### src/rtl/key_entry_buffer.sv
// Debounced calculator keypad front end: one key event per press, accumulated
// into a BCD operand that is handed off with its operator over a valid/ack pair.
module key_entry_buffer #(
  parameter int DEBOUNCE_CYCLES = 4,
  parameter int NUM_DIGITS      = 4
) (
  input  logic                    CLK,
  input  logic                    RESET,
  input  logic [3:0]              BCDKey,
  input  logic                    KeyRead,
  input  logic                    EntryAck,
  output logic [4*NUM_DIGITS-1:0] Operand,
  output logic [2:0]              DigitCount,
  output logic [3:0]              OpCode,
  output logic                    EntryValid,
  output logic                    Overflow,
  output logic [1:0]              dbg_state
);

  // Handshake: EntryValid rises with a completed entry and holds Operand/OpCode
  // stable; the entry is consumed in any cycle where EntryAck is high with it.

  typedef enum logic [1:0] {
    IDLE       = 2'd0,
    PRESS_DB   = 2'd1,
    HELD       = 2'd2,
    RELEASE_DB = 2'd3
  } state_t;

  localparam logic [8:0] DB_LIM    = 9'(DEBOUNCE_CYCLES);
  localparam logic [2:0] MAX_COUNT = 3'(NUM_DIGITS);

  state_t                  state_q, state_d;
  logic [7:0]              cnt_q, cnt_d;
  logic [3:0]              cand_q, cand_d;
  logic [4*NUM_DIGITS-1:0] operand_q, operand_d;
  logic [2:0]              count_q, count_d;
  logic [3:0]              opcode_q, opcode_d;
  logic                    valid_q, valid_d;
  logic                    overflow_q, overflow_d;
  logic                    key_accept;
  logic [8:0]              cnt_inc;
  logic                    is_digit;
  logic                    is_oper;

  assign cnt_inc = {1'b0, cnt_q} + 9'd1;

  always_comb begin
    state_d    = state_q;
    cnt_d      = cnt_q;
    cand_d     = cand_q;
    key_accept = 1'b0;
    case (state_q)
      IDLE: begin
        if (KeyRead) begin
          state_d = PRESS_DB;
          cand_d  = BCDKey;
          cnt_d   = 8'd1;
        end
      end
      PRESS_DB: begin
        if (!KeyRead || (BCDKey != cand_q)) begin
          state_d = IDLE;
          cnt_d   = 8'd0;
        end else if (cnt_inc >= DB_LIM) begin
          key_accept = 1'b1;
          state_d    = HELD;
          cnt_d      = 8'd0;
        end else begin
          cnt_d = cnt_inc[7:0];
        end
      end
      HELD: begin
        if (!KeyRead) begin
          state_d = RELEASE_DB;
          cnt_d   = 8'd1;
        end
      end
      RELEASE_DB: begin
        if (KeyRead) begin
          state_d = HELD;
          cnt_d   = 8'd0;
        end else if (cnt_inc >= DB_LIM) begin
          state_d = IDLE;
          cnt_d   = 8'd0;
        end else begin
          cnt_d = cnt_inc[7:0];
        end
      end
      default: begin
        state_d = IDLE;
        cnt_d   = 8'd0;
      end
    endcase
  end

  assign is_digit = (cand_q <= 4'h9);
  assign is_oper  = (cand_q == 4'hA) || (cand_q == 4'hB) ||
                    (cand_q == 4'hC) || (cand_q == 4'hE);

  // Clear outranks the acknowledge; a pending entry blocks every other key.
  always_comb begin
    operand_d  = operand_q;
    count_d    = count_q;
    opcode_d   = opcode_q;
    valid_d    = valid_q;
    overflow_d = 1'b0;
    if (key_accept && (cand_q == 4'hD)) begin
      operand_d = '0;
      count_d   = 3'd0;
      opcode_d  = 4'h0;
      valid_d   = 1'b0;
    end else if (valid_q) begin
      if (EntryAck) begin
        valid_d   = 1'b0;
        operand_d = '0;
        count_d   = 3'd0;
      end
    end else if (key_accept) begin
      if (is_digit) begin
        if (count_q < MAX_COUNT) begin
          operand_d[3:0] = cand_q;
          for (int i = 1; i < NUM_DIGITS; i++) begin
            operand_d[4*i +: 4] = operand_q[4*(i-1) +: 4];
          end
          count_d = count_q + 3'd1;
        end else begin
          overflow_d = 1'b1;
        end
      end else if (cand_q == 4'hF) begin
        if (count_q != 3'd0) begin
          for (int i = 0; i < NUM_DIGITS - 1; i++) begin
            operand_d[4*i +: 4] = operand_q[4*(i+1) +: 4];
          end
          operand_d[4*NUM_DIGITS-4 +: 4] = 4'h0;
          count_d = count_q - 3'd1;
        end
      end else if (is_oper) begin
        opcode_d = cand_q;
        valid_d  = 1'b1;
      end
    end
  end

  always_ff @(posedge CLK) begin
    if (RESET) begin
      state_q    <= IDLE;
      cnt_q      <= 8'd0;
      cand_q     <= 4'h0;
      operand_q  <= '0;
      count_q    <= 3'd0;
      opcode_q   <= 4'h0;
      valid_q    <= 1'b0;
      overflow_q <= 1'b0;
    end else begin
      state_q    <= state_d;
      cnt_q      <= cnt_d;
      cand_q     <= cand_d;
      operand_q  <= operand_d;
      count_q    <= count_d;
      opcode_q   <= opcode_d;
      valid_q    <= valid_d;
      overflow_q <= overflow_d;
    end
  end

  assign Operand    = operand_q;
  assign DigitCount = count_q;
  assign OpCode     = opcode_q;
  assign EntryValid = valid_q;
  assign Overflow   = overflow_q;
  assign dbg_state  = state_q;

endmodule

### config.mk
export PLATFORM = ihp-sg13g2
export DESIGN_NAME = key_entry_buffer
export DESIGN_NICKNAME = d
export VERILOG_FILES = /design/src/rtl/key_entry_buffer.sv
export SDC_FILE = /design/constraint.sdc
export NUM_CORES = 1
export LEC_CHECK = 0
export BUFFER_PORTS_ARGS = -buffer_cell sg13g2_buf_1
export CAP_MARGIN = 20
export CORE_MARGIN = 20
export CORE_UTILIZATION = 50
export CTS_CLUSTER_DIAMETER = 30
export DETAILED_ROUTE_END_ITERATION = 6
export PLACE_DENSITY = 0.74
export REMOVE_ABC_BUFFERS = 1
export SETUP_SLACK_MARGIN = 0.5
export SLEW_MARGIN = 15
export SYNTH_ARGS = -nofsm -noshare
export SYNTH_HDL_FRONTEND = slang
export SYNTH_SLANG_ARGS = --single-unit
### constraint.sdc
create_clock -name CLK -period 1.9 [get_ports CLK]
set_clock_uncertainty 0.05 [all_clocks]
set_input_delay 0.38 -clock CLK [delete_from_list [all_inputs] [get_ports CLK]]
set_output_delay 0.38 -clock CLK [all_outputs]
set_load 0.005 [all_outputs]
Word level (Yosys, flattened, before mapping)
Cells that the tools add are included.
{ "op_classes": {"addsub": 3, "multipliers": 0, "n_div": 0, "n_lt_le_gt_ge": 3, "n_eq_ne": 16, "shift": 0, "n_mux": 37, "n_bitwise": 4, "reduce_logical": 18} }
{ "op_table": {"columns": ["op", "n"], "rows": [
  ["$mux W16", 7],
  ["$mux W8", 5],
  ["$pmux W8 S4", 1],
  ["$eq A4 B4 Y1 const B", 6],
  ["$mux W3", 7],
  ["$mux W2", 6],
  ["$mux W1", 10],
  ["$reduce_and A5 Y1", 2],
  ["$add A8 B1 Y9 const B", 1],
  ["$ge A9 B3 Y1 const B", 1],
  ["$reduce_bool A3 Y1", 3],
  ["$pmux W2 S4", 1],
  ["$ne A2 B2 Y1 const B", 3],
  ["$ne A3 B3 Y1 const B", 2],
  ["$reduce_or A5 Y1", 1],
  ["$eq A2 B2 Y1 const B", 2],
  ["$le A4 B4 Y1 const B", 1],
  ["$logic_or A1 B1 Y1", 4],
  ["$ne A4 B4 Y1", 1],
  ["$not A1 Y1", 4],
  ["$reduce_and A2 Y1", 2],
  ["$reduce_and A4 Y1", 1],
  ["$add A3 B1 Y3 const B", 1],
  ["$lt A3 B3 Y1 const B", 1],
  ["other kinds (8)", 8]
]} }
{ "word_totals": {"ff_bits": 39, "latchBits": 0, "ram_bits": 0, "romBits": 0, "inputBits": 8, "out_inout_bits": 27, "word_cells": 89, "memories": 0} }

Longest topological paths before layout
Gate-level depths: netlist of run 1.
{ "depth": {"ltp_word": 9, "ltp_mapped": 10} }

Least setup slack after synthesis of run 1
OpenSTA, ideal clock, no wires.
{ "synth_timing": {"path_type": "input to register", "from": "input port BCDKey[2]", "to": "register operand_q[11] (netlist: Operand[11])", "setup_time_ns": 0.126, "arrival_ns": 1.230, "path_slack_ns": 0.494, "path_stages": 8, "path_buffers": 2, "cell_sequence": "xnor2_1 nand4_1 nor3_2 and4_1 buf_8 buf_16 nand3b_1 a21oi_1"} }
{ "synth_between": {"elab_chain_cells": 6, "word_cells_on_any_way": 8, "cone_classes": "1 x eq/ne; 2 x mux; 5 x reduce/logical"} }
{ "synth_rtl": {"columns": ["item", "line", "text"], "rows": [
  ["start, declared", "9", "input logic [3:0] BCDKey,"],
  ["$ne A4 B4 Y1 (*)", "62", "if (!KeyRead || (BCDKey != cand_q)) begin"],
  ["$logic_or A1 B1 Y1 (*)", "62", null],
  ["$mux W1 (*)", "62", null],
  ["$mux W1 (*)", "53", "case (state_q)"],
  ["$reduce_bool A2 Y1 (no source line) / $logic_and A1 B1 Y1 (equally long branches)", null, null],
  ["$reduce_and A5 Y1 (no source line) / $reduce_or A2 Y1 (equally long branches)", null, null],
  ["end signal, assigned", "159", "operand_q <= operand_d;"],
  ["end, declared", "36", "logic [4*NUM_DIGITS-1:0] operand_q, operand_d;"]
]} }
Mark *: on every way between the ends. The rest lies on a longest branch, timed or not.
A chain may end at the register's enable or synchronous reset.

Final worst setup path of run 1
{ "layout_timing": {"from": "input port BCDKey[0]", "to": "register opcode_q[2] (netlist: OpCode[2])"} }
{ "layout_between": {"elab_chain_cells": 6, "word_cells_on_any_way": 7, "cone_classes": "1 x eq/ne; 2 x mux; 4 x reduce/logical"} }
{ "layout_rtl": {"columns": ["item", "line", "text"], "rows": [
  ["$ne A4 B4 Y1 (*)", "62", null],
  ["$logic_or A1 B1 Y1 (*)", "62", null],
  ["$mux W1 (*)", "62", null],
  ["$mux W1 (*)", "53", null],
  ["$logic_and A1 B1 Y1", "108", "if (key_accept && (cand_q == 4'hD)) begin"],
  ["$reduce_or A2 Y1 (no source line)", null, null],
  ["end signal, assigned", "161", "opcode_q <= opcode_d;"],
  ["end, declared", "38", "logic [3:0] opcode_q, opcode_d;"]
]} }
Marked as above.

==> results of run 1 <==
-- sequential cells by signal (all words and copies together) (netlist names) --
register    flops
OpCode          4
dbg_state       2
DigitCount      3
cnt_q           2
Overflow        1
EntryValid      1
cand_q          4
Operand        16
-- Yosys cell counts, types with 2 or more instances --
master,count,share of area (%)
a21oi_1,30,7.6
and2_1,3,0.76
and3_1,2,0.71
buf_1,2,0.40
buf_16,3,3.8
buf_4,9,3.6
dfrbpq_1,33,45
inv_1,6,0.91
mux2_1,14,7.1
mux2_2,2,1.1
nand2_1,9,1.8
nand2b_1,11,2.8
nand3_1,27,6.8
nand3b_1,14,4.9
nand4_1,4,1.2
nor2_1,2,0.40
nor2b_1,7,1.8
nor3_1,2,0.50
nor4_1,3,0.91
o21ai_1,8,2.0
or2_1,2,0.50
xnor2_1,4,1.6
-- layer usage --
layer,global-route usage (%),routed length (um),vias up
Metal1,-,-,939
Metal3,9.23,2800,39
Metal4,0,248,0
Metal5,0,0,-
Metal2,16.1,3640,787
-- cell type report --
cell class | count | area share [%]
multi-input combinational | 152 | 39.1
sequential | 33 | 37.0
timing repair buffer | 73 | 13.8
tie | 33 | 5.46
clock buffer | 9 | 2.98
clock inverter | 7 | 0.868
inverter | 6 | 0.744
-- power breakdown --
part / internal, W / switching [W] / total [W]
Clock: 0.000184 / 0.000174 / 0.000358
Sequential: 0.000948 / 0.00000615 / 0.000955
Combinational: 0.0000360 / 0.0000432 / 0.0000793
Total: 0.00117 / 0.000223 / 0.00139
-- layout by cell type (no fill, tap or decap), types with 2 or more instances in the layout --
cell type | netlist | routed
nor2_1 | 2 | 2
o21ai_1 | 8 | 8
nor3_2 | 1 | 2
mux2_2 | 2 | 2
buf_2 | 0 | 13
nand3_1 | 27 | 27
buf_1 | 2 | 55
and3_1 | 2 | 2
or2_1 | 2 | 2
nand2_1 | 9 | 8
dfrbpq_1 | 33 | 30
xnor2_1 | 4 | 4
nand3b_1 | 14 | 14
nor2b_1 | 7 | 2
and2_1 | 3 | 3
buf_4 | 9 | 12
nor4_2 | 0 | 3
mux2_1 | 14 | 14
a21oi_2 | 1 | 4
tiehi | 1 | 33
a21oi_1 | 30 | 27
buf_8 | 1 | 2
nor2b_2 | 1 | 6
nand4_1 | 4 | 4
inv_1 | 6 | 13
nand2b_1 | 11 | 11
dfrbpq_2 | 0 | 3
-- metrics by stage --
step                      utilization [%]  std cells  hold WS (ns)
after floorplan                         -        224         0.228
after global placement               58.2        275         0.229
after detailed placement             58.2        275         0.240
after CTS                            62.7        303         0.253
after global routing                 65.4        313         0.276
final                                65.4        313         0.250
-- timing repair --
| item | in CTS | in global routing |
|---|---|---|
| pin swaps | 6 | 15 |
| setup buffers | 12 | 10 |
| setup endpoints to repair | 24 | 24 |
| endpoints found under the hold margin | 0 | 0 |
| resized for setup | 10 | 23 |
-- how the worst max path moves through the flow --
stage | endpoint | from | slack [ns] | cells after the start
after global placement | Operand[1]$_SDFFE_PP0P_ | KeyRead | 0.17 | 8
after detailed placement | DigitCount[1]$_SDFFE_PP0P_ | KeyRead | 0.12 | 8
final | OpCode[2]$_SDFFE_PP0P_ | BCDKey[0] | 0.51 | 9
after floorplan | DigitCount[0]$_SDFFE_PP0P_ | cand_q[2]$_SDFFE_PP0P_ | -0.24 | 6
after CTS | Operand[6]$_SDFFE_PP0P_ | cand_q[0]$_SDFFE_PP0P_ | 0.50 | 7
after global routing | OpCode[2]$_SDFFE_PP0P_ | cand_q[0]$_SDFFE_PP0P_ | 0.43 | 8
-- kinds of logic (layout without fill, tap and decap cells) --
logic type	Yosys count	count (layout)	synth area share, %
buffers and inverters	21	95	9.37
other	1	33	0.202
XOR/XNOR	5	5	2.02
flip-flops	33	33	44.9
AO/OA/AOI/OAI	41	41	10.7
multiplexers	16	16	8.16
AND/OR/NAND/NOR	90	90	24.6
-- worst reg2reg max path: cells and delay by family, from the launching register on --
family	cells	stage delay, ns
AND/OR/NAND/NOR	4	0.48
multiplexers	1	0.14
flip-flops	1	0.23
XOR/XNOR	1	0.13
buffers and inverters	2	0.22
==> impl_results.md, run 1 <==
- Status: complete, no violations
- Area after DPL: 3900 um2
- Min cycle time layout: 1.39 ns
- Crit path buffers/inverters: 3
- Crit start category: input port
- Yosys cell types: 32
- Crit path max-delay family: simple AND/OR/NAND/NOR gates
- Tapcells: 0
- ANT nets after route: 0
- Setup WS pre-CTS: 0.124 ns
- Cts hold-fix bufs: 0
- Die Y: 125 um
- Number of warnings issued by yosys: 1
- R2R setup slack: 0.52 ns
- Max-cap violations: 0
- R2R Path End: OpCode[2]$_SDFFE_PP0P_
- Critical path class: in -> reg
- Count of pins over their slew limit: 0
- Final setup TNS: 0 ns
- Routed WL: 6690 um
- Drt pass-1 iters: 4
- Hold Path End: OpCode[3]$_SDFFE_PP0P_
- Hold path cells: 2
- Vias: 1765
- Die area: 15600 um2
- Synthesized area: 3600 um2
- Register area share after synthesis: 44.9%
- Hold Fails Final Rpt: 0
- Finished Cell Area: 4390 um2
- Final HPWL from detailed placement: 4860 um
- Ys flop type: dfrbpq_1
- Pleak: 162 nW
- Initial antenna violation count: 0
- Nets: 316
- Ant. Diodes: 0
- Vias/cell: 5.64
- Area Overhead vs Synth: 21.9%
- Total CTS buffers: 9
- RSZ-0062 raised after global routing: yes
- Worst-case reg-to-reg path depth: 8
- Req. time, crit path: 1.96 ns
- Area of the multi-input gates: 1720 um2
- Max-fanout violation count: 0
- Maximum vdd ir drop: 2.46 mV
- Global-route wire length before repair: 10700 um
- Ratio of cells with drive above 1 in the final layout: 15.3%
- Slew HR: 92.6%
- Worst R2R Start: cand_q[3]$_SDFFE_PP0P_
- Synth Register Bits: 33
- Worst path max stage delay: 0.19 ns
- Largest net degree at the start of global routing: 9
- Hold Crit Class: reg -> reg
- H-Tree Depth: 3
- Core area: 6710 um2
- Clock Sinks: 33
- Worst Setup End Kind: flip-flop
- Period utilization: 73.2%
- Worst-Skew Late Latency: 0.23 ns
- Port buffer count: 34
- Clk buf depth: 2
- DRT iter0 DRCs: 90
- Clk root buf: buf_4
- Fmax: 0.719 GHz
- Gr usage total: 6.11%
- Setup-failing EPs final: 0
- Post-Synthesis Cells: 207
- Arr. time, crit path: 1.45 ns
- # IOs: 35
- DRC violations left: 0
- Total gr overflow: 0
- Total power: 0.00139 W
- Avg WL per Cell: 21.4 um
- Post-route setup slack: 0.509 ns
- Worst-path fanout max: 5
- Die X: 125 um
- Register area: 1620 um2
- Starting density of the core: 53.7%
- Row count: 21
- Clk slew on worst S/H paths: 0.04 ns
- Routability Congestion: 0.487
- Post-Syn Area per Cell: 17.4 um2
- Pwr Density: 317 nW/um2
- Number of global-route vias before repair: 1755
- Worst-margin pin slew: 0.186 ns
- CTS tree: built
- Slowest CP cell: nand4_1
- Hold Startpoint: OpCode[3]$_SDFFE_PP0P_
- Fillers: 354
- Critical Path, Cell by Cell: buf_2, xnor2_1, nand4_1, nor3_2, buf_1, nand3_1, buf_4, mux2_1, nor2b_2
(Power assumes the default switching activity.)
==> run 2: changes to the inputs <==
==> constraint.sdc (replaced) <==
create_clock -name CLK -period 1.3 [get_ports CLK]
set_clock_uncertainty 0.05 [all_clocks]
set_input_delay 0.26 -clock CLK [delete_from_list [all_inputs] [get_ports CLK]]
set_output_delay 0.26 -clock CLK [all_outputs]
set_load 0.005 [all_outputs]
==> impl_results.md, run 2 (synthesized netlist as in run 1, its figures left out) <==
- Status: complete, but fails checks
- Failing checks: negative setup slack
- Register area: 1660 um2
- Gr usage total: 6.54%
- Min cycle time layout: 1.39 ns
- Clock network power share: 25.3%
- Largest net degree at the start of global routing: 9
- Starting density of the core: 53.7%
- Clk slew on worst S/H paths: 0.04 ns
- Arr. time, crit path: 1.44 ns
- Most frequent cells in the layout: buf_1 (82), tiehi (33), buf_2 (31)
- Die area: 15600 um2
- DRC violations left: 0
- Total CTS buffers: 9
- Pleak: 133 nW
- Sw frac: 16.6%
- Clock Sinks: 33
- Area of the multi-input gates: 1740 um2
- Initial antenna violation count: 0
- Max-cap violations: 0
- Ratio of cells with drive above 1 in the final layout: 30.2%
- Row count: 21
- Routability Congestion: 0.476
- Die X: 125 um
- Port buffer count: 34
- Post-route setup slack: -0.0866 ns
- Number of global-route vias before repair: 1914
- Routed WL: 8210 um
- Ant. Diodes: 0
- Worst Setup End Kind: flip-flop
- Final hold slack: 0.177 ns
- Global-route wire length before repair: 11600 um
- H-Tree Depth: 3
- DRT iter0 DRCs: 132
- Crit start category: flip-flop
- RSZ-0062 raised after global routing: yes
- Req. time, crit path: 1.35 ns
- Setup-failing EPs final: 23
- Die Y: 125 um
- Worst-margin pin slew: 0.237 ns
- Pwr Density: 402 nW/um2
- Vias/cell: 5.60
- Vias: 2095
- Avg WL per Cell: 21.9 um
- Fillers: 301
- Worst-Skew Late Latency: 0.23 ns
- Maximum vdd ir drop: 3.92 mV
- Clk root buf: buf_4
- Hold Fails Final Rpt: 0
- Max-fanout violation count: 0
- Internal power: 0.00174 W
- Tapcells: 0
- Fin util: 77.3%
- Area Overhead vs Synth: 43.9%
- Fmax: 0.721 GHz
- Final HPWL from detailed placement: 5080 um
- Most common cell after layout, fill and taps aside: buf_1
- Critical path class: reg -> reg
- Total gr overflow: 0
- Flop pwr share: 67.1%
- Clk buf depth: 2
- Number of flip-flops in the largest register: 16
- # IOs: 35
- ANT nets after route: 0
- Core area: 6710 um2
- Count of pins over their slew limit: 0
- Slew HR: 90.6%
- NetSw: 0.000346 W
- Comb power frac: 7.6%
- Cts hold-fix bufs: 0
- Hold Crit Class: in -> reg
- Nets: 377
- CTS tree: built
- R2R setup slack: -0.09 ns
- Worst-path fanout max: 7
- Period utilization: 107%
- Drt pass-1 iters: 4
run 2: cell count changes in the layout (fill, tap and decap cells not counted), sizes merged:
cell / change
buf: +61
run 2: per-layer routing:
layer / track usage, % / wire length [um] / vias up / share of wire, %
Metal1: - / - / 1054 / -
Metal2: 16.8 / 4580 / 952 / 56
Metal3: 10.2 / 3230 / 89 / 39
Metal4: 0 / 394 / 0 / 4.8
Metal5: 0 / 0 / - / 0
run 2: final cells by class:
type | instances | area share, %
tie | 33 | 4.62
clock buffer | 9 | 2.52
multi-input combinational | 152 | 33.6
sequential | 33 | 32.1
inverter | 6 | 0.665
timing repair buffer | 134 | 25.8
clock inverter | 7 | 0.735
run 2: through the flow:
stage	power [W]	setup TNS, ns	std cells	instance area (um2)	worst slack, ns
after floorplan	0.00147	-16.01	224	3530	-0.837
after global placement	0.00153	-2.32	308	4210	-0.129
after detailed placement	0.00153	-3.36	308	4210	-0.176
after CTS	0.00207	-0.0684	349	4810	-0.0144
after global routing	0.00216	-3.72	374	5180	-0.187
final	0.00208	-1.52	374	5180	-0.0866
run 2: worst max-delay path: stages (launching register included):
cell      delay (ns)
dfrbpq_2        0.21
xnor2_1         0.10
nand3_1         0.12
buf_1           0.11
nor3_2          0.14
nand4_1         0.17
buf_4           0.15
buf_4           0.10
nand3_1         0.05
a21oi_1         0.07
run 2: path summary, 6_finish.rpt:
kind                            cells after the start                   start                 endpoint
worst max-delay path                                9  cand_q[3]$_SDFFE_PP0P_  Operand[0]$_SDFFE_PP0P_
worst min-delay path                                3               BCDKey[2]   cand_q[2]$_SDFFE_PP0P_
worst max register to register                      9  cand_q[3]$_SDFFE_PP0P_  Operand[0]$_SDFFE_PP0P_
worst min register to register                      2  OpCode[3]$_SDFFE_PP0P_   OpCode[3]$_SDFFE_PP0P_
run 2: repair_timing:
action	CTS	global route
setup endpoints to repair	59	60
setup buffers	25	25
gates resized for setup	66	37
pin swaps	18	20
run 2: power groups by stage:
stage | registers (W) | logic (W) | clock network [W]
floorplan | 0.00141 | 0.0000647 | 0
global placement | 0.00141 | 0.000118 | 0
detailed placement | 0.00141 | 0.000120 | 0
CTS | 0.00140 | 0.000136 | 0.000543
global route | 0.00140 | 0.000174 | 0.000592
finish | 0.00140 | 0.000159 | 0.000528
